The PDK used here is IHP SG13G2 with a modified .lib file: the timing, capacitance and power values were changed, while the .lef, .gds and wire RC files are unchanged. All results below are for the modified .lib, and differ from what the original PDK gives.

**config.mk**
```make
export PLATFORM = ihp-sg13g2
export DESIGN_NAME = decoder3x8_strobe_flat
export DESIGN_NICKNAME = d
export VERILOG_FILES = /design/src/rtl/decoder_pkg.sv /design/src/rtl/decoder3x8_strobe_if.sv /design/src/rtl/decoder3x8_strobe.sv /design/src/flat_wrapper.sv
export SDC_FILE = /design/constraint.sdc
export NUM_CORES = 1
export LEC_CHECK = 0
export BUFFER_PORTS_ARGS = -buffer_cell sg13g2_buf_4
export CAP_MARGIN = 20
export CORE_AREA = 24 24 87 90
export CTS_BUF_LIST = sg13g2_buf_4
export DETAILED_ROUTE_END_ITERATION = 6
export DIE_AREA = 0 0 111 114
export GPL_TIMING_DRIVEN = 0
export LIB_FILES = /design/modified/sg13g2_stdcell_typ_1p20V_25C.lib
export PLACE_DENSITY = 0.68
export SLEW_MARGIN = 20
export SYNTH_ARGS = -nofsm -noshare
export SYNTH_HDL_FRONTEND = slang
export SYNTH_SLANG_ARGS = --single-unit
```
**constraint.sdc**
```tcl
create_clock -name clk -period 1.4 [get_ports clk]
set_clock_uncertainty 0.2 [all_clocks]
set_input_delay 0.28 -clock clk [delete_from_list [all_inputs] [get_ports clk]]
set_output_delay 0.28 -clock clk [all_outputs]
set_load 0.005 [all_outputs]
```
**src/rtl/decoder_pkg.sv**
```systemverilog
`default_nettype none
// ============================================================================
// Module   : decoder_pkg
// Brief    : Shared types and constants for the 3-to-8 strobe decoder and its
//            companion 8-to-3 one-hot encoder.
// Revision : 1.0 - initial release
// ============================================================================
package decoder_pkg;

    // Width of the binary code and number of decoded lines
    localparam int CODE_W = 3;
    localparam int LINES  = 8;

    // Decoder control state
    typedef enum logic [0:0] {
        IDLE   = 1'b0,
        ACTIVE = 1'b1
    } state_t;

    // Binary code to one-hot select
    function automatic logic [LINES-1:0] onehot(input logic [CODE_W-1:0] code);
        return LINES'(1) << code;
    endfunction

endpackage : decoder_pkg
`default_nettype wire

```
**src/rtl/decoder3x8_strobe_if.sv**
```systemverilog
`default_nettype none
// ============================================================================
// Module   : decoder3x8_strobe_if
// Brief    : Code handshake and strobe outputs of the 3-to-8 strobe decoder.
//            master = code producer, slave = decoder.
// Revision : 1.0 - initial release
// ============================================================================
interface decoder3x8_strobe_if
    import decoder_pkg::*;
();

    logic              in_valid;
    logic              in_ready;
    logic [CODE_W-1:0] in;
    logic              in_par;
    logic [LINES-1:0]  out;
    logic              busy;
    logic              done;
    logic              err;

    modport master (
        output in_valid,
        output in,
        output in_par,
        input  in_ready,
        input  out,
        input  busy,
        input  done,
        input  err
    );

    modport slave (
        input  in_valid,
        input  in,
        input  in_par,
        output in_ready,
        output out,
        output busy,
        output done,
        output err
    );

endinterface : decoder3x8_strobe_if
`default_nettype wire

```
**src/rtl/decoder3x8_strobe.sv**
```systemverilog
`default_nettype none
// ============================================================================
// Module   : decoder3x8_strobe
// Brief    : Registered 3-to-8 one-hot decoder. A code accepted over a
//            valid/ready handshake drives its one-hot line for exactly
//            PULSE_CYCLES clocks, then done pulses as the line drops.
//            Optional macro DEC_PARITY_EN: require even parity on
//            {in_par,in}; bad-parity codes are consumed, raise err for one
//            cycle and produce no strobe.
// Revision : 1.0 - initial release
// ============================================================================
module decoder3x8_strobe
    import decoder_pkg::*;
#(
    parameter int PULSE_CYCLES = 4,
    parameter int CNT_W        = 8
) (
    input  wire logic          clk,
    input  wire logic          rst_n,
    decoder3x8_strobe_if.slave bus
);

    // ------------------------------------------------------------------
    // Elaboration-time parameter checks
    // ------------------------------------------------------------------
    if ((PULSE_CYCLES < 1) || (PULSE_CYCLES > 255)) begin : g_bad_pulse
        $error("decoder3x8_strobe: PULSE_CYCLES=%0d outside 1..255", PULSE_CYCLES);
    end

    if ((2 ** CNT_W) <= PULSE_CYCLES) begin : g_bad_cnt_w
        $error("decoder3x8_strobe: CNT_W=%0d too narrow for PULSE_CYCLES=%0d",
               CNT_W, PULSE_CYCLES);
    end

    // Counter reload: the handshake edge already accounts for the first cycle
    localparam logic [CNT_W-1:0] c_cnt_load = CNT_W'(PULSE_CYCLES - 1);

    // ------------------------------------------------------------------
    // State and registers
    // ------------------------------------------------------------------
    state_t             r_state;
    state_t             w_state_nxt;
    logic [CNT_W-1:0]   r_cnt;
    logic [CNT_W-1:0]   w_cnt_nxt;
    logic [LINES-1:0]   r_out;
    logic [LINES-1:0]   w_out_nxt;
    logic               r_done;
    logic               w_done_nxt;
    logic               r_err;
    logic               w_err_nxt;

    logic               w_handshake;
    logic               w_par_ok;
    logic               w_in_ready;

    assign w_handshake = bus.in_valid && w_in_ready;

`ifdef DEC_PARITY_EN
    // Even parity over parity bit plus code
    assign w_par_ok = ~(^{bus.in_par, bus.in});
`else
    // Parity bit is not checked; every handshake starts a strobe
    assign w_par_ok = 1'b1;
    logic w_unused_par;
    assign w_unused_par = bus.in_par;
`endif

    // State register plus counter and registered outputs, async clear
    always_ff @(posedge clk or negedge rst_n) begin
        if (!rst_n) begin
            r_state <= IDLE;
            r_cnt   <= '0;
            r_out   <= '0;
            r_done  <= 1'b0;
            r_err   <= 1'b0;
        end else begin
            r_state <= w_state_nxt;
            r_cnt   <= w_cnt_nxt;
            r_out   <= w_out_nxt;
            r_done  <= w_done_nxt;
            r_err   <= w_err_nxt;
        end
    end

    // Next-state, counter and strobe computation
    always_comb begin
        w_state_nxt = r_state;
        w_cnt_nxt   = r_cnt;
        w_out_nxt   = r_out;
        w_done_nxt  = 1'b0;
        w_err_nxt   = 1'b0;
        case (r_state)
            IDLE: begin
                if (w_handshake) begin
                    if (w_par_ok) begin
                        w_out_nxt   = onehot(bus.in);
                        w_cnt_nxt   = c_cnt_load;
                        w_state_nxt = ACTIVE;
                    end else begin
                        // Code is consumed but rejected; stay idle
                        w_err_nxt   = 1'b1;
                    end
                end
            end
            ACTIVE: begin
                if (r_cnt != '0) begin
                    w_cnt_nxt   = r_cnt - 1'b1;
                end else begin
                    w_out_nxt   = '0;
                    w_done_nxt  = 1'b1;
                    w_state_nxt = IDLE;
                end
            end
            default: begin
                w_state_nxt = IDLE;
                w_out_nxt   = '0;
                w_cnt_nxt   = '0;
            end
        endcase
    end

    // Handshake/status outputs decoded from the current state
    always_comb begin
        w_in_ready = 1'b0;
        bus.busy   = 1'b0;
        case (r_state)
            IDLE:    w_in_ready = 1'b1;
            ACTIVE:  bus.busy   = 1'b1;
            default: w_in_ready = 1'b0;
        endcase
    end

    assign bus.in_ready = w_in_ready;
    assign bus.out      = r_out;
    assign bus.done     = r_done;

`ifdef DEC_PARITY_EN
    assign bus.err      = r_err;
`else
    // Parity rejects cannot happen, so the err register is never set
    logic w_unused_err;
    assign w_unused_err = r_err;
    assign bus.err      = 1'b0;
`endif

endmodule : decoder3x8_strobe
`default_nettype wire

```
**src/flat_wrapper.sv**
```systemverilog
// flat-port wrapper written by rule: the top's interface ports become plain ports
module decoder3x8_strobe_flat import decoder_pkg::*;
#(
    parameter int PULSE_CYCLES = 4,
    parameter int CNT_W        = 8
)
  (clk, rst_n, bus_in_valid, bus_in, bus_in_par, bus_in_ready, bus_out, bus_busy, bus_done, bus_err);
  decoder3x8_strobe_if bus_i ();
  input  wire logic clk;
  input  wire logic rst_n;
  input wire logic [$bits(bus_i.in_valid)-1:0] bus_in_valid;
  input wire logic [$bits(bus_i.in)-1:0] bus_in;
  input wire logic [$bits(bus_i.in_par)-1:0] bus_in_par;
  output wire logic [$bits(bus_i.in_ready)-1:0] bus_in_ready;
  output wire logic [$bits(bus_i.out)-1:0] bus_out;
  output wire logic [$bits(bus_i.busy)-1:0] bus_busy;
  output wire logic [$bits(bus_i.done)-1:0] bus_done;
  output wire logic [$bits(bus_i.err)-1:0] bus_err;
  assign bus_i.in_valid = bus_in_valid;
  assign bus_i.in = bus_in;
  assign bus_i.in_par = bus_in_par;
  assign bus_in_ready = bus_i.in_ready;
  assign bus_out = bus_i.out;
  assign bus_busy = bus_i.busy;
  assign bus_done = bus_i.done;
  assign bus_err = bus_i.err;
  decoder3x8_strobe #(.PULSE_CYCLES(PULSE_CYCLES), .CNT_W(CNT_W)) u_core (.clk(clk), .rst_n(rst_n), .bus(bus_i));
endmodule
```
**ihp-sg13g2_excerpts/config.mk**
```make
# From ihp-sg13g2/config.mk (excerpt)
# A value set with ?= is a default, which the design's own settings replace.
export DONT_USE_CELLS += \
sg13g2_lgcp_1 \
sg13g2_sighold \
sg13g2_slgcp_1 \
sg13g2_dfrbp_2
export IO_PLACER_V ?= Metal2
export IO_PLACER_H ?= Metal3
export CORE_MARGIN ?= 17.5
export PLACE_DENSITY ?= 0.65
export MIN_ROUTING_LAYER    ?= Metal2
export MAX_ROUTING_LAYER    ?= Metal5
```
**ihp-sg13g2_excerpts/tech.lef**
```lef
# From ihp-sg13g2/lef/sg13g2_tech.lef (excerpt)
LAYER Metal1
  TYPE ROUTING ;
  DIRECTION HORIZONTAL ;
  PITCH 0.42 ;
  WIDTH 0.16 ;
END Metal1
LAYER Metal2
  TYPE ROUTING ;
  DIRECTION VERTICAL ;
  PITCH 0.48 ;
  WIDTH 0.20 ;
END Metal2
LAYER Metal3
  TYPE ROUTING ;
  DIRECTION HORIZONTAL ;
  PITCH 0.42 ;
  WIDTH 0.20 ;
END Metal3
LAYER Metal4
  TYPE ROUTING ;
  DIRECTION VERTICAL ;
  PITCH 0.48 ;
  WIDTH 0.20 ;
END Metal4
LAYER Metal5
  TYPE ROUTING ;
  DIRECTION HORIZONTAL ;
  PITCH 0.42 ;
  WIDTH 0.20 ;
END Metal5
# From ihp-sg13g2/lef/sg13g2_stdcell.lef (excerpt)
SITE CoreSite
  CLASS CORE ;
  SIZE 0.48 BY 3.78 ;
END CoreSite
```
**ihp-sg13g2_excerpts/setRC.tcl**
```tcl
# From ihp-sg13g2/setRC.tcl (excerpt)
# Resistance in kohm and capacitance in pF, per um of wire. Final timing uses extracted values instead.
set_layer_rc -layer Metal2 -resistance 2.53519E-03 -capacitance 1.69121E-04
set_layer_rc -layer Metal3 -resistance 1.54329E-03 -capacitance 1.82832E-04
set_layer_rc -layer Metal4 -resistance 6.31424E-04 -capacitance 1.66454E-04
set_layer_rc -layer Metal5 -resistance 6.84051E-04 -capacitance 8.57431E-05
set_wire_rc -signal -resistance 2.07259E-03 -capacitance 1.73072E-04
set_wire_rc -clock -resistance 2.48603E-03 -capacitance 1.44812E-04
```
**ihp-sg13g2_excerpts/modified/cells.lib**
```liberty
/* modified .lib (not the original values) */
/* An excerpt, not the whole library; the values are the modified ones that the flow read. It holds,
   for a selection of cell families, the type with the most instances after synthesis of the first
   run. It also covers part of the worst setup path after synthesis of the first run. Delay tables
   are given for some arcs of that path, cut to the rows and columns near its slews and loads. Where
   several tables fit an arc's edges, the slowest sets its delay; tables that set no delay on this
   path are left out. Further tables are examples, with their first few index points only. Other
   cells, attributes and tables are omitted. */
/* /design/modified/sg13g2_stdcell_typ_1p20V_25C.lib (modified) */
library (sg13g2_stdcell_typ_1p20V_25C) {
  delay_model : table_lookup;
  capacitive_load_unit (1,pf);
  leakage_power_unit : "1pW";
  time_unit : "1ns";
  voltage_unit : "1V";
  input_threshold_pct_fall : 50;
  input_threshold_pct_rise : 50;
  nom_voltage : 1.2;
  output_threshold_pct_fall : 50;
  output_threshold_pct_rise : 50;
  slew_lower_threshold_pct_fall : 20;
  slew_lower_threshold_pct_rise : 20;
  slew_upper_threshold_pct_fall : 80;
  slew_upper_threshold_pct_rise : 80;
  power_lut_template (POWER_7x7ds1) {
    variable_1 : input_transition_time;
    variable_2 : total_output_net_capacitance;
  }
  lu_table_template (TIMING_DELAY_7x7ds1) {
    variable_1 : input_net_transition;
    variable_2 : total_output_net_capacitance;
  }
  power_lut_template (passive_POWER_7x1ds1) {
    variable_1 : input_transition_time;
  }
  cell (sg13g2_a21oi_1) {
    area : 9.072;
    cell_leakage_power : 99.595;
    pin (Y) {
      direction : "output";
      function : "!((A1*A2)+B1)";
      timing () {
        related_pin : "B1";
        timing_sense : negative_unate;
        timing_type : combinational;
        when : "(A1 * !A2)";
        cell_fall (TIMING_DELAY_7x7ds1) {
          index_1 ("0.0186, 0.0966");
          index_2 ("0.001, 0.0234, 0.039");
          values ( \
            "0.0178089, 0.0594825, 0.087264", \
            "0.0352388, 0.0964184, 0.126626" \
          );
        }
      }
      internal_power () {
        related_pin : "B1";
        rise_power (POWER_7x7ds1) {
          index_1 ("0.0186, 0.0966");
          index_2 ("0.001, 0.0234, 0.039");
          values ( \
            "0.00207249, 0.002486, 0.00244785", \
            "0.00201756, 0.00225601, 0.0023004" \
          );
        }
      }
    }
    pin (A1) {
      direction : "input";
      capacitance : 0.00340573;
    }
    pin (A2) {
      direction : "input";
      capacitance : 0.00344592;
    }
    pin (B1) {
      direction : "input";
      capacitance : 0.00325247;
    }
  }
  cell (sg13g2_a221oi_1) {
    area : 14.5152;
    pin (Y) {
      direction : "output";
      function : "!((A1*A2)+(B1*B2)+C1)";
      timing () {
        related_pin : "A1";
        timing_sense : negative_unate;
        timing_type : combinational;
        when : "(A2 * B1 * !B2 * !C1)";
        cell_rise (TIMING_DELAY_7x7ds1) {
          index_1 ("0.0186, 0.0966");
          index_2 ("0.001, 0.0234");
          values ( \
            "0.085432, 0.24588", \
            "0.10811, 0.27024" \
          );
        }
      }
    }
    pin (A1) {
      direction : "input";
      capacitance : 0.0033522;
    }
    pin (A2) {
      direction : "input";
      capacitance : 0.00339279;
    }
    pin (B1) {
      direction : "input";
      capacitance : 0.00330472;
    }
    pin (B2) {
      direction : "input";
      capacitance : 0.00341327;
    }
    pin (C1) {
      direction : "input";
      capacitance : 0.00322717;
    }
  }
  cell (sg13g2_and2_1) {
    area : 9.072;
    cell_leakage_power : 127.977;
    pin (X) {
      direction : "output";
      function : "(A*B)";
      timing () {
        related_pin : "A";
        timing_sense : positive_unate;
        timing_type : combinational;
        cell_rise (TIMING_DELAY_7x7ds1) {
          index_1 ("0.0186, 0.0966, 0.174");
          index_2 ("0.001, 0.0234");
          values ( \
            "0.0397785, 0.0810492", \
            "0.0590923, 0.100947", \
            "0.0717666, 0.114117" \
          );
        }
      }
    }
    pin (A) {
      direction : "input";
      capacitance : 0.0033816;
    }
    pin (B) {
      direction : "input";
      capacitance : 0.00337304;
    }
  }
  cell (sg13g2_buf_1) {
    area : 7.2576;
    cell_leakage_power : 97.079;
    pin (X) {
      direction : "output";
      function : "A";
    }
    pin (A) {
      direction : "input";
      capacitance : 0.00310084;
    }
  }
  cell (sg13g2_buf_2) {
    area : 9.072;
    pin (X) {
      direction : "output";
      function : "A";
      timing () {
        related_pin : "A";
        timing_sense : positive_unate;
        timing_type : combinational;
        cell_rise (TIMING_DELAY_7x7ds1) {
          index_1 ("0.0186, 0.0966");
          index_2 ("0.001, 0.0468");
          values ( \
            "0.0521435, 0.117368", \
            "0.0869628, 0.153192" \
          );
        }
      }
    }
    pin (A) {
      direction : "input";
      capacitance : 0.00358839;
    }
  }
  cell (sg13g2_dfrbpq_1) {
    area : 48.9888;
    cell_leakage_power : 566.673;
    pin (Q) {
      direction : "output";
      function : "IQ";
      timing () {
        related_pin : "CLK";
        timing_sense : non_unate;
        timing_type : rising_edge;
        cell_rise (TIMING_DELAY_7x7ds1) {
          index_1 ("0.0186, 0.0966");
          index_2 ("0.001, 0.0234, 0.039");
          values ( \
            "0.0922241, 0.130718, 0.156274", \
            "0.114391, 0.153224, 0.178849" \
          );
        }
      }
    }
    pin (CLK) {
      direction : "input";
      capacitance : 0.00299125;
      internal_power () {
        rise_power (passive_POWER_7x1ds1) {
          index_1 ("0.0186, 0.0966");
          values ( \
            "0.00695948, 0.00671611" \
          );
        }
      }
    }
    pin (D) {
      direction : "input";
      capacitance : 0.00153319;
    }
    pin (RESET_B) {
      direction : "input";
      capacitance : 0.00549359;
    }
    ff (IQ,IQN) {
      clear : "RESET_B'";
      clocked_on : "CLK";
      next_state : "D";
    }
  }
  cell (sg13g2_inv_1) {
    area : 5.4432;
    cell_leakage_power : 73.7137;
    pin (Y) {
      direction : "output";
      function : "!(A)";
      timing () {
        related_pin : "A";
        timing_sense : negative_unate;
        timing_type : combinational;
        cell_fall (TIMING_DELAY_7x7ds1) {
          index_1 ("0.0186, 0.0966");
          index_2 ("0.001, 0.0234, 0.039");
          values ( \
            "0.014714, 0.0533897, 0.0788899", \
            "0.0293663, 0.087209, 0.115057" \
          );
        }
      }
    }
    pin (A) {
      direction : "input";
      capacitance : 0.00255203;
    }
  }
  cell (sg13g2_mux2_1) {
    area : 18.144;
    cell_leakage_power : 231.559;
    pin (X) {
      direction : "output";
      function : "(!S*A0)+(S*A1)";
      timing () {
        related_pin : "A0";
        timing_sense : positive_unate;
        timing_type : combinational;
        cell_rise (TIMING_DELAY_7x7ds1) {
          index_1 ("0.0186, 0.0966, 0.174");
          index_2 ("0.001, 0.0234, 0.039");
          values ( \
            "0.0754296, 0.142855, 0.185236", \
            "0.109336, 0.177079, 0.219553", \
            "0.13241, 0.201005, 0.243615" \
          );
        }
      }
    }
    pin (A0) {
      direction : "input";
      capacitance : 0.00322544;
    }
    pin (A1) {
      direction : "input";
      capacitance : 0.00334615;
    }
    pin (S) {
      direction : "input";
      capacitance : 0.00585836;
    }
  }
  cell (sg13g2_nand2_1) {
    area : 7.2576;
    cell_leakage_power : 57.6844;
    pin (Y) {
      direction : "output";
      function : "!(A*B)";
      timing () {
        related_pin : "A";
        timing_sense : negative_unate;
        timing_type : combinational;
        cell_rise (TIMING_DELAY_7x7ds1) {
          index_1 ("0.0186, 0.0966, 0.174");
          index_2 ("0.001, 0.0234");
          values ( \
            "0.0145395, 0.0555906", \
            "0.0279716, 0.0828883", \
            "0.0346748, 0.104517" \
          );
        }
      }
    }
    pin (A) {
      direction : "input";
      capacitance : 0.00256848;
    }
    pin (B) {
      direction : "input";
      capacitance : 0.00265053;
    }
  }
  cell (sg13g2_nor2b_1) {
    area : 9.072;
    cell_leakage_power : 149.797;
    pin (Y) {
      direction : "output";
      function : "!(A+!B_N)";
      timing () {
        related_pin : "A";
        timing_sense : negative_unate;
        timing_type : combinational;
        cell_rise (TIMING_DELAY_7x7ds1) {
          index_1 ("0.0186, 0.0966, 0.174");
          index_2 ("0.001, 0.0234");
          values ( \
            "0.0346156, 0.164726", \
            "0.057089, 0.199293", \
            "0.069204, 0.232066" \
          );
        }
      }
    }
    pin (A) {
      direction : "input";
      capacitance : 0.00321583;
    }
    pin (B_N) {
      direction : "input";
      capacitance : 0.00249252;
    }
  }
  cell (sg13g2_o21ai_1) {
    area : 9.072;
    cell_leakage_power : 146.902;
    pin (Y) {
      direction : "output";
      function : "!((A1+A2)*B1)";
      timing () {
        related_pin : "A1";
        timing_sense : negative_unate;
        timing_type : combinational;
        cell_rise (TIMING_DELAY_7x7ds1) {
          index_1 ("0.0186, 0.0966");
          index_2 ("0.001, 0.0234");
          values ( \
            "0.0641678, 0.214682", \
            "0.0915344, 0.245791" \
          );
        }
      }
      internal_power () {
        related_pin : "B1";
        rise_power (POWER_7x7ds1) {
          index_1 ("0.0186, 0.0966, 0.174");
          index_2 ("0.001, 0.0234, 0.039");
          values ( \
            "0.00132913, 0.00173218, 0.0017262", \
            "0.00120876, 0.00154695, 0.00157753", \
            "0.00132513, 0.00143342, 0.00154043" \
          );
        }
      }
    }
    pin (A1) {
      direction : "input";
      capacitance : 0.00354013;
    }
    pin (A2) {
      direction : "input";
      capacitance : 0.00350763;
    }
    pin (B1) {
      direction : "input";
      capacitance : 0.00337011;
    }
  }
  cell (sg13g2_or4_1) {
    area : 14.5152;
    cell_leakage_power : 177.476;
    pin (X) {
      direction : "output";
      function : "(A+B+C+D)";
      timing () {
        related_pin : "A";
        timing_sense : positive_unate;
        timing_type : combinational;
        cell_rise (TIMING_DELAY_7x7ds1) {
          index_1 ("0.0186, 0.0966, 0.174");
          index_2 ("0.001, 0.0234, 0.039");
          values ( \
            "0.058093, 0.117984, 0.155983", \
            "0.0951418, 0.154901, 0.192913", \
            "0.120743, 0.181565, 0.219438" \
          );
        }
      }
    }
    pin (A) {
      direction : "input";
      capacitance : 0.00310542;
    }
    pin (B) {
      direction : "input";
      capacitance : 0.00299658;
    }
    pin (C) {
      direction : "input";
      capacitance : 0.00295727;
    }
    pin (D) {
      direction : "input";
      capacitance : 0.00285875;
    }
  }
  cell (sg13g2_tielo) {
    area : 7.2576;
    cell_leakage_power : 42.229;
    pin (L_LO) {
      direction : "output";
      function : "0";
    }
  }
}
```
# results with the modified .lib
# Word level (Yosys, flattened, before mapping)
# Cells that the tools add are included.
classes:
  n_lt_le_gt_ge: 0
  shifts: 1
  n_mux: 13
  bitwise: 1
  n_eq_ne: 3
  add_sub_neg: 1
  n_reduce_logical: 4
  div: 0
  n_mul: 0
ops:
  columns: ["op", "n"]
  rows:
  - ["8-bit two-way mux", 4]
  - ["8-bit case mux with 2 select lines", 2]
  - ["8-bit nonzero test", 1]
  - ["1-bit by 3-bit << shifter with 8-bit output, first input constant", 1]
  - ["8-bit by 1-bit subtractor with 8-bit output, second input constant", 1]
  - ["1-bit two-way mux", 6]
  - ["2-bit inequality test, second input constant", 2]
  - ["2-bit AND reduction", 2]
  - ["2-bit by 1-bit inequality test with 1-bit output, second input constant", 1]
  - ["1-bit case mux with 2 select lines", 1]
  - ["1-bit logical AND", 1]
  - ["1-bit inverter", 1]
word_totals:
  rom_bits: 0
  input_bits: 7
  ramBits: 0
  elab_cells: 27
  n_memories: 0
  latchBits: 0
  regBits: 18
  output_inout_bits: 12

# Longest topological paths before layout
# Gate-level depths: netlist of the first run.
depth:
  ltp_word: 4
  ltp_mapped: 4
  depth_no_buf: 3

# Worst setup path before layout of the first run
# No wires, ideal clock.
synth_path:
  kind: "input port to flip-flop"
  start: "in bus_in_valid"
  end: "reg u_core.r_out[0] (netlist: u_core.bus.out[0])"
  stages: 4
  setup_ns: 0.074
  required_time_ns: 1.126
  n_path_buf: 1
  setup_slack_ns: 0.512
  t_arrival_ns: 0.614
  cell_sequence: "buf_2 -> inv_1 -> a221oi_1 -> a21oi_1"
synth_via:
  elab_chain_cells: 3
synth_lines:
  columns: ["element", "line", "text"]
  rows:
  - ["start, declared", "flat_wrapper.sv:11", "input wire logic [$bits(bus_i.in_valid)-1:0] bus_in_valid;"]
  - ["1-bit logical AND", "decoder3x8_strobe.sv:56", "assign w_handshake = bus.in_valid && w_in_ready;"]
  - ["2-bit by 1-bit inequality test with 1-bit output (no line)", null, null]
  - ["2-bit AND reduction (no line)", null, null]
  - ["end signal, assigned", "decoder3x8_strobe.sv:79", "r_out <= w_out_nxt;"]
  - ["end, declared", "decoder3x8_strobe.sv:45", "logic [LINES-1:0] r_out;"]
# Every way passes these cells.
# A chain may end at the register's enable or synchronous reset.

# Worst setup path after layout of the first run
layout_path:
  start: "reg u_core.r_state"
  end: "out bus_in_ready"
layout_via:
  elab_chain_cells: 1
layout_lines:
  columns: ["element", "line", "text"]
  rows:
  - ["start, declared", "decoder3x8_strobe.sv:41", "state_t r_state;"]
  - ["start signal, assigned", "decoder3x8_strobe.sv:77", "r_state <= w_state_nxt;"]
  - ["1-bit two-way mux", "decoder3x8_strobe.sv:126", "case (r_state)"]
  - ["end, declared", "flat_wrapper.sv:14", "output wire logic [$bits(bus_i.in_ready)-1:0] bus_in_ready;"]
# Every way passes these cells.

# Cells and area after synthesis of the first run, for the excerpt's cell types
synth_cells_by_type:
  columns: ["lib_cell", "n", "area_um2"]
  rows:
  - ["dfrbpq_1", 18, 881.8]
  - ["o21ai_1", 16, 145.2]
  - ["a21oi_1", 15, 136.1]
  - ["and2_1", 8, 72.6]
  - ["a221oi_1", 7, 101.6]
  - ["nor2b_1", 7, 63.5]
  - ["nand2_1", 6, 43.5]
  - ["buf_1", 4, 29.0]
  - ["or4_1", 3, 43.5]
  - ["inv_1", 2, 10.9]
  - ["mux2_1", 1, 18.1]
  - ["buf_2", 1, 9.1]
  - ["tielo", 1, 7.3]
  - ["other types (13)", 23, 239.5]
  - ["total", 112, 1801.7]

# Worst setup path after synthesis of the first run, arc by arc
# No wires, ideal clock.
synth_launch:
  kind: "input port to flip-flop"
  input_arrival_ns: 0.2800
synth_path_arcs:
  columns: ["lib_cell", "arc", "edges", "in_slew_ns", "load_pF", "arc_delay_ns"]
  rows:
  - ["buf_2", "A -> X", "rise -> rise", 0.0000, 0.0306, 0.0859]
  - ["inv_1", "A -> Y", "rise -> fall", 0.0672, 0.0338, 0.0924]
  - ["a221oi_1", "A1 -> Y", "fall -> rise", 0.0834, 0.0033, 0.1211]
  - ["a21oi_1", "B1 -> Y", "rise -> fall", 0.0895, 0.0015, 0.0351]
synth_capture:
  t_arrival_ns: 0.6144
  required_time_ns: 1.1261
  setup_slack_ns: 0.5117

# results with the modified .lib
==> results of run 1 <==
-- how the worst min path moves through the flow --
stage,startpoint,to,cells after the start
finish,u_core.r_cnt[7],u_core.r_cnt[7],2
global placement,u_core.r_cnt[6],u_core.r_cnt[6],2
CTS,u_core.r_cnt[7],u_core.r_cnt[7],2
global route,u_core.r_cnt[7],u_core.r_cnt[7],2
floorplan,u_core.r_cnt[7],u_core.r_cnt[7],2
detailed placement,u_core.r_cnt[7],u_core.r_cnt[7],2
-- state kept, by name (all words and copies together) (netlist names) --
name	flops
u_core.r_state	1
u_core.r_cnt	8
u_core.bus.done	1
u_core.bus.out	8
-- critical path, stage by stage, from the launching register on --
cell and delay, ps:
dfrbpq_1 130, buf_1 90, buf_1 160, inv_1 130
buf_4 100
-- cells in the mapped netlist (2+ instances only) --
library cell / instances / area, um^2
and2_1: 8 / 72.6
a221oi_1: 7 / 102
nand2_1: 6 / 43.5
buf_4: 2 / 29.0
a21oi_1: 15 / 136
nand3_1: 2 / 18.1
dfrbpq_1: 18 / 882
nand2b_1: 2 / 18.1
inv_1: 2 / 10.9
nor2_1: 6 / 43.5
buf_1: 4 / 29.0
nor4_1: 3 / 32.7
nor2b_1: 7 / 63.5
or4_1: 3 / 43.5
o21ai_1: 16 / 145
-- power by group through the flow --
stage	clock network, mW	registers, mW	logic, mW
finish	0.236	0.781	0.680
global route	0.271	0.807	0.765
CTS	0.243	0.780	0.687
detailed placement	0	0.785	0.684
global placement	0	0.788	0.621
floorplan	0	0.757	0.380
-- cell type report --
| class | count | area [um^2] |
|---|---|---|
| plain buffers | 7 | 67.1 |
| clock buffers | 5 | 72.6 |
| clock inverters | 2 | 10.9 |
| fillers | 213 | 1610 |
| inverters | 2 | 10.9 |
| multi-input cells | 84 | 835 |
| flip-flops and latches | 18 | 882 |
| tie cells | 1 | 7.26 |
| repair buffers | 26 | 305 |
-- metal layers --
layer	routed length (um)	part of all wire, %	vias up	track usage, %
Metal5	0	0	-	0
Metal1	-	-	491	-
Metal2	1890	50	443	11.8
Metal3	1740	46	25	7.08
Metal4	187	4.9	0	0.231
-- metrics by stage --
stage	power, mW	hold slack, ps	setup slack, ps	util [%]	cell area, um^2
floorplan	1.14	-15.3	512	-	1800
global placement	1.41	0.254	330	53.5	2030
detailed placement	1.47	1.98	146	55.4	2110
CTS	1.71	9.11	122	57.6	2190
global route	1.84	29.3	50.5	57.6	2190
finish	1.70	8.71	138	57.6	2190
-- cells by family (layout without fill, tap and decap cells) --
kind of cell | Yosys count | in the layout
AO/OA/AOI/OAI | 40 | 40
AND/OR/NAND/NOR | 43 | 43
other | 1 | 1
multiplexers | 1 | 1
flip-flops | 18 | 18
buffers and inverters | 9 | 42
==> flow_summary.json, run 1 <==
{
  "viasPerCell": 6.61,
  "status": "finished, final reports clean",
  "antenna_found_initial": 0,
  "syn_inst": 112,
  "yosys.area_share.simple_pct": 22.8,
  "rsz0062_at_grt": "no",
  "end_kind": "primary output",
  "dieArea_um2": 12700,
  "p_sw_share_pct": 38.1,
  "worst_pin_slew_ps": 233,
  "power_leakage_nw": 90.8,
  "setup_viol": 0,
  "p_sw_uw": 646,
  "yosysWarnings": 1,
  "grt_pass1_vias": 979,
  "final_common_cell": "buf_4",
  "wl_per_cell_um": 26.3,
  "portBuffers": 16,
  "synth.area.mux_share_pct": 1.01,
  "cts_hold_buf": 0,
  "syn_area_um2": 1800,
  "layout-area-overhead-vs-synth_pct": 21.6,
  "avgSynthCellArea_um2": 16.1,
  "slew_violations": 0,
  "die_w_um": 111,
  "reg2reg_slack_ps": 260,
  "dpl.hpwl_mm": 2.91,
  "cts_made_buffers": 5,
  "synth_xor_area_share_pct": 0,
  "ys_seq_area_share_pct": 48.9,
  "stdcell_count": 145,
  "grt_max_degree": 9,
  "clkLatencyLatePin_ps": 180,
  "drtIter0Drc": 178,
  "cp.arrival_ps": 780,
  "power_frac_seq_pct": 46.0,
  "hold_violations": 0,
  "vdd_ir_drop_max_mv": 4.64,
  "coreArea_um2": 3800,
  "cap_violations": 0,
  "well_tap_count": 0,
  "synth_seq_cells": 18,
  "root_buffer": "buf_4",
  "cts-resized-gates": 0,
  "p_per_area_nw_per_um2": 775,
  "htree_levels": 2,
  "max_freq_ghz": 0.792,
  "intPower_mw": 1.05,
  "vias": 959,
  "cp_max_fo": 8,
  "crit_start": "u_core.r_state",
  "final_nets": 152,
  "path_clk_slew_ps": 40,
  "cts_buffer_depth": 2,
  "layout-drive-gt1-share_pct": 18.6,
  "fanout_violations": 0,
  "synth_comb_area_leader": "simple AND/OR/NAND/NOR gates",
  "worstRegToRegCells": 6,
  "die_y_um": 114,
  "fin_tns_setup_ps": 0,
  "gr-total-overflow": 0,
  "startpoint_type": "flip-flop",
  "syn_nets": 119,
  "r2r-start": "u_core.r_cnt[4]",
  "grt_util_all_layers_pct": 4.61,
  "placed_cells": 138,
  "finalCritPeriodShare_pct": 90.1,
  "drtPass1Iterations": 4,
  "globalplace.congestion": 0.494,
  "r2r-end": "u_core.bus.out[7]",
  "maxSlewHeadroom_pct": 90.7,
  "synth_ff_type": "dfrbpq_1",
  "cp-endpoint": "bus_in_ready",
  "cts_tree": "built",
  "crit_type": "flip-flop to primary output",
  "hp-class": "flip-flop to flip-flop",
  "clkPwrFrac_pct": 13.9,
  "initial_core_util_pct": 47.4,
  "period_minus_slack_ps": 1260,
  "ant_nets": 0,
  "rows": 16,
  "clock-sinks": 18,
  "synthDistinctLibCells": 26,
  "drc_errors": 0,
  "synth_compound_area_share_pct": 22.6,
  "postCtsSetupBuffers": 0,
  "io_pins": 19,
  "wirelength_mm": 3.81,
  "pwr-share-comb_pct": 40.1,
  "crit_required_ps": 920,
  "antenna_cells": 0,
  "grt_pass1_wl_mm": 6.24,
  "final_cell_mix": "23 x buf_4, 18 x dfrbpq_1, 16 x o21ai_1"
}
Note: power is estimated with default switching activity, not from simulation.
==> inputs of run 2 (changes only) <==
Settings changed: MAX_ROUTING_LAYER from default to Metal4.
# results with the modified .lib
==> flow_summary.json, run 2 (synthesized netlist as in run 1, its figures left out) <==
{
  "dieArea_um2": 12700,
  "setup_viol": 0,
  "initial_core_util_pct": 47.4,
  "coreArea_um2": 3800,
  "r2r-end": "u_core.bus.out[7]",
  "dpl.hpwl_mm": 2.91,
  "vdd_ir_drop_max_mv": 4.63,
  "die_w_um": 111,
  "cp_max_fo": 8,
  "design_area_um2": 2190,
  "metal4_wirelength_um": 135,
  "r2r-start": "u_core.r_cnt[4]",
  "multi_input_area_um2": 835,
  "slowest_stage": "buf_1",
  "globalplace.congestion": 0.608,
  "antenna_cells": 0,
  "drc_errors": 0,
  "cp.arrival_ps": 790,
  "metal2_length_mm": 1.89,
  "layout-area-overhead-vs-synth_pct": 21.6,
  "hold_violations": 0,
  "startpoint_type": "flip-flop",
  "viasPerCell": 6.59,
  "vias": 956,
  "die_y_um": 114,
  "io_pins": 19,
  "clkLatencyLatePin_ps": 180,
  "rsz0062_at_grt": "no",
  "layout-drive-gt1-share_pct": 18.6,
  "crit_type": "flip-flop to primary output",
  "p_per_area_nw_per_um2": 775,
  "fin_tns_setup_ps": 0,
  "maxSlewHeadroom_pct": 90.9,
  "grt_util_all_layers_pct": 6.46,
  "antenna_found_initial": 0,
  "crit_required_ps": 920,
  "well_tap_count": 0,
  "wl_per_cell_um": 26.0,
  "end_kind": "primary output",
  "critPathMaxStageDelay_ps": 160,
  "hold_depth": 2,
  "cts_hold_buf": 0,
  "cts_tree": "built",
  "period_minus_slack_ps": 1270,
  "max_freq_ghz": 0.790,
  "worst_pin_slew_ps": 228,
  "rows": 16,
  "root_buffer": "buf_4",
  "worstRegToRegCells": 6,
  "slew_violations": 0,
  "cap_violations": 0,
  "path_common_cell": "buf_1",
  "hp-class": "flip-flop to flip-flop",
  "clock-sinks": 18,
  "fanout_violations": 0,
  "top_layer": "Metal4",
  "power_leakage_nw": 90.8,
  "grt_max_degree": 9,
  "p_total_mw": 1.70,
  "reg2reg_slack_ps": 260,
  "cts_made_buffers": 5,
  "postPlaceCellArea_um2": 2110,
  "final_nets": 152,
  "htree_levels": 2,
  "wirelength_mm": 3.78,
  "portBuffers": 16,
  "path_clk_slew_ps": 40,
  "ant_nets": 0,
  "finalCritPeriodShare_pct": 90.4,
  "drtIter0Drc": 146,
  "critPathBufInv": 4,
  "cp_cell_sequence": "buf_1 -> buf_1 -> inv_1 -> buf_4",
  "grt_pass1_vias": 981,
  "cts_buffer_depth": 2,
  "postCtsSetupBuffers": 0,
  "cts-resized-gates": 0,
  "worstHoldStart": "u_core.r_cnt[7]",
  "cp_top_family": "buffers and inverters",
  "final_common_cell": "buf_4",
  "seq_area_um2": 882,
  "status": "finished, final reports clean",
  "min_to": "u_core.r_cnt[7]",
  "grt_pass1_wl_mm": 6.26,
  "final_cell_mix": "23 x buf_4, 18 x dfrbpq_1, 16 x o21ai_1",
  "wl_metal3_mm": 1.75,
  "nFillCells": 213,
  "gr-total-overflow": 0,
  "drtPass1Iterations": 4
}
[run 2: how the worst max path moves through the flow]
stage                        start           endpoint  slack [ps]  depth (start not counted)
global route        u_core.r_state       bus_in_ready          50                          4
CTS                 u_core.r_state       bus_in_ready         120                          4
floorplan             bus_in_valid  u_core.bus.out[0]         510                          4
detailed placement    bus_in_valid  u_core.bus.out[0]         150                          7
finish              u_core.r_state       bus_in_ready         130                          4
global placement      bus_in_valid  u_core.bus.out[0]         330                          5
[run 2: where the power goes]
| part | internal [mW] | switching [mW] |
|---|---|---|
| Sequential | 0.633 | 0.149 |
| Clock | 0.108 | 0.129 |
| Combinational | 0.311 | 0.368 |
[run 2: worst register-to-register path: cells and delay by family, from the launching register on]
kind,cells,stage delay (ps)
and+or+nand+nor,2,320
AOI/OAI and AO/OA,1,90
DFF,1,110
buffers and inverters,3,350
[run 2: final cells by class]
cell class	count	area share [%]
tie cells	1	0.331
inverters	2	0.497
clock buffers	5	3.31
repair buffers	26	13.9
clock inverters	2	0.497
plain buffers	7	3.07
multi-input cells	84	38.1
flip-flops and latches	18	40.3
[run 2: metrics by stage]
stage	cells	hold WS [ps]	util [%]	setup slack, ps
4_1_cts	145	9.11	57.6	122
6_report	145	8.25	57.6	134
3_3_place_gp	128	0.254	53.5	330
5_1_grt	145	29.3	57.6	50.5
2_1_floorplan	112	-15.3	-	512
3_5_place_dp	138	1.98	55.4	146
[run 2: layer usage]
layer | track usage [%] | vias to the layer above
Metal1 | - | 491
Metal2 | 11.9 | 440
Metal3 | 7.02 | 25
Metal4 | 0.231 | 0
Metal5 | - | -
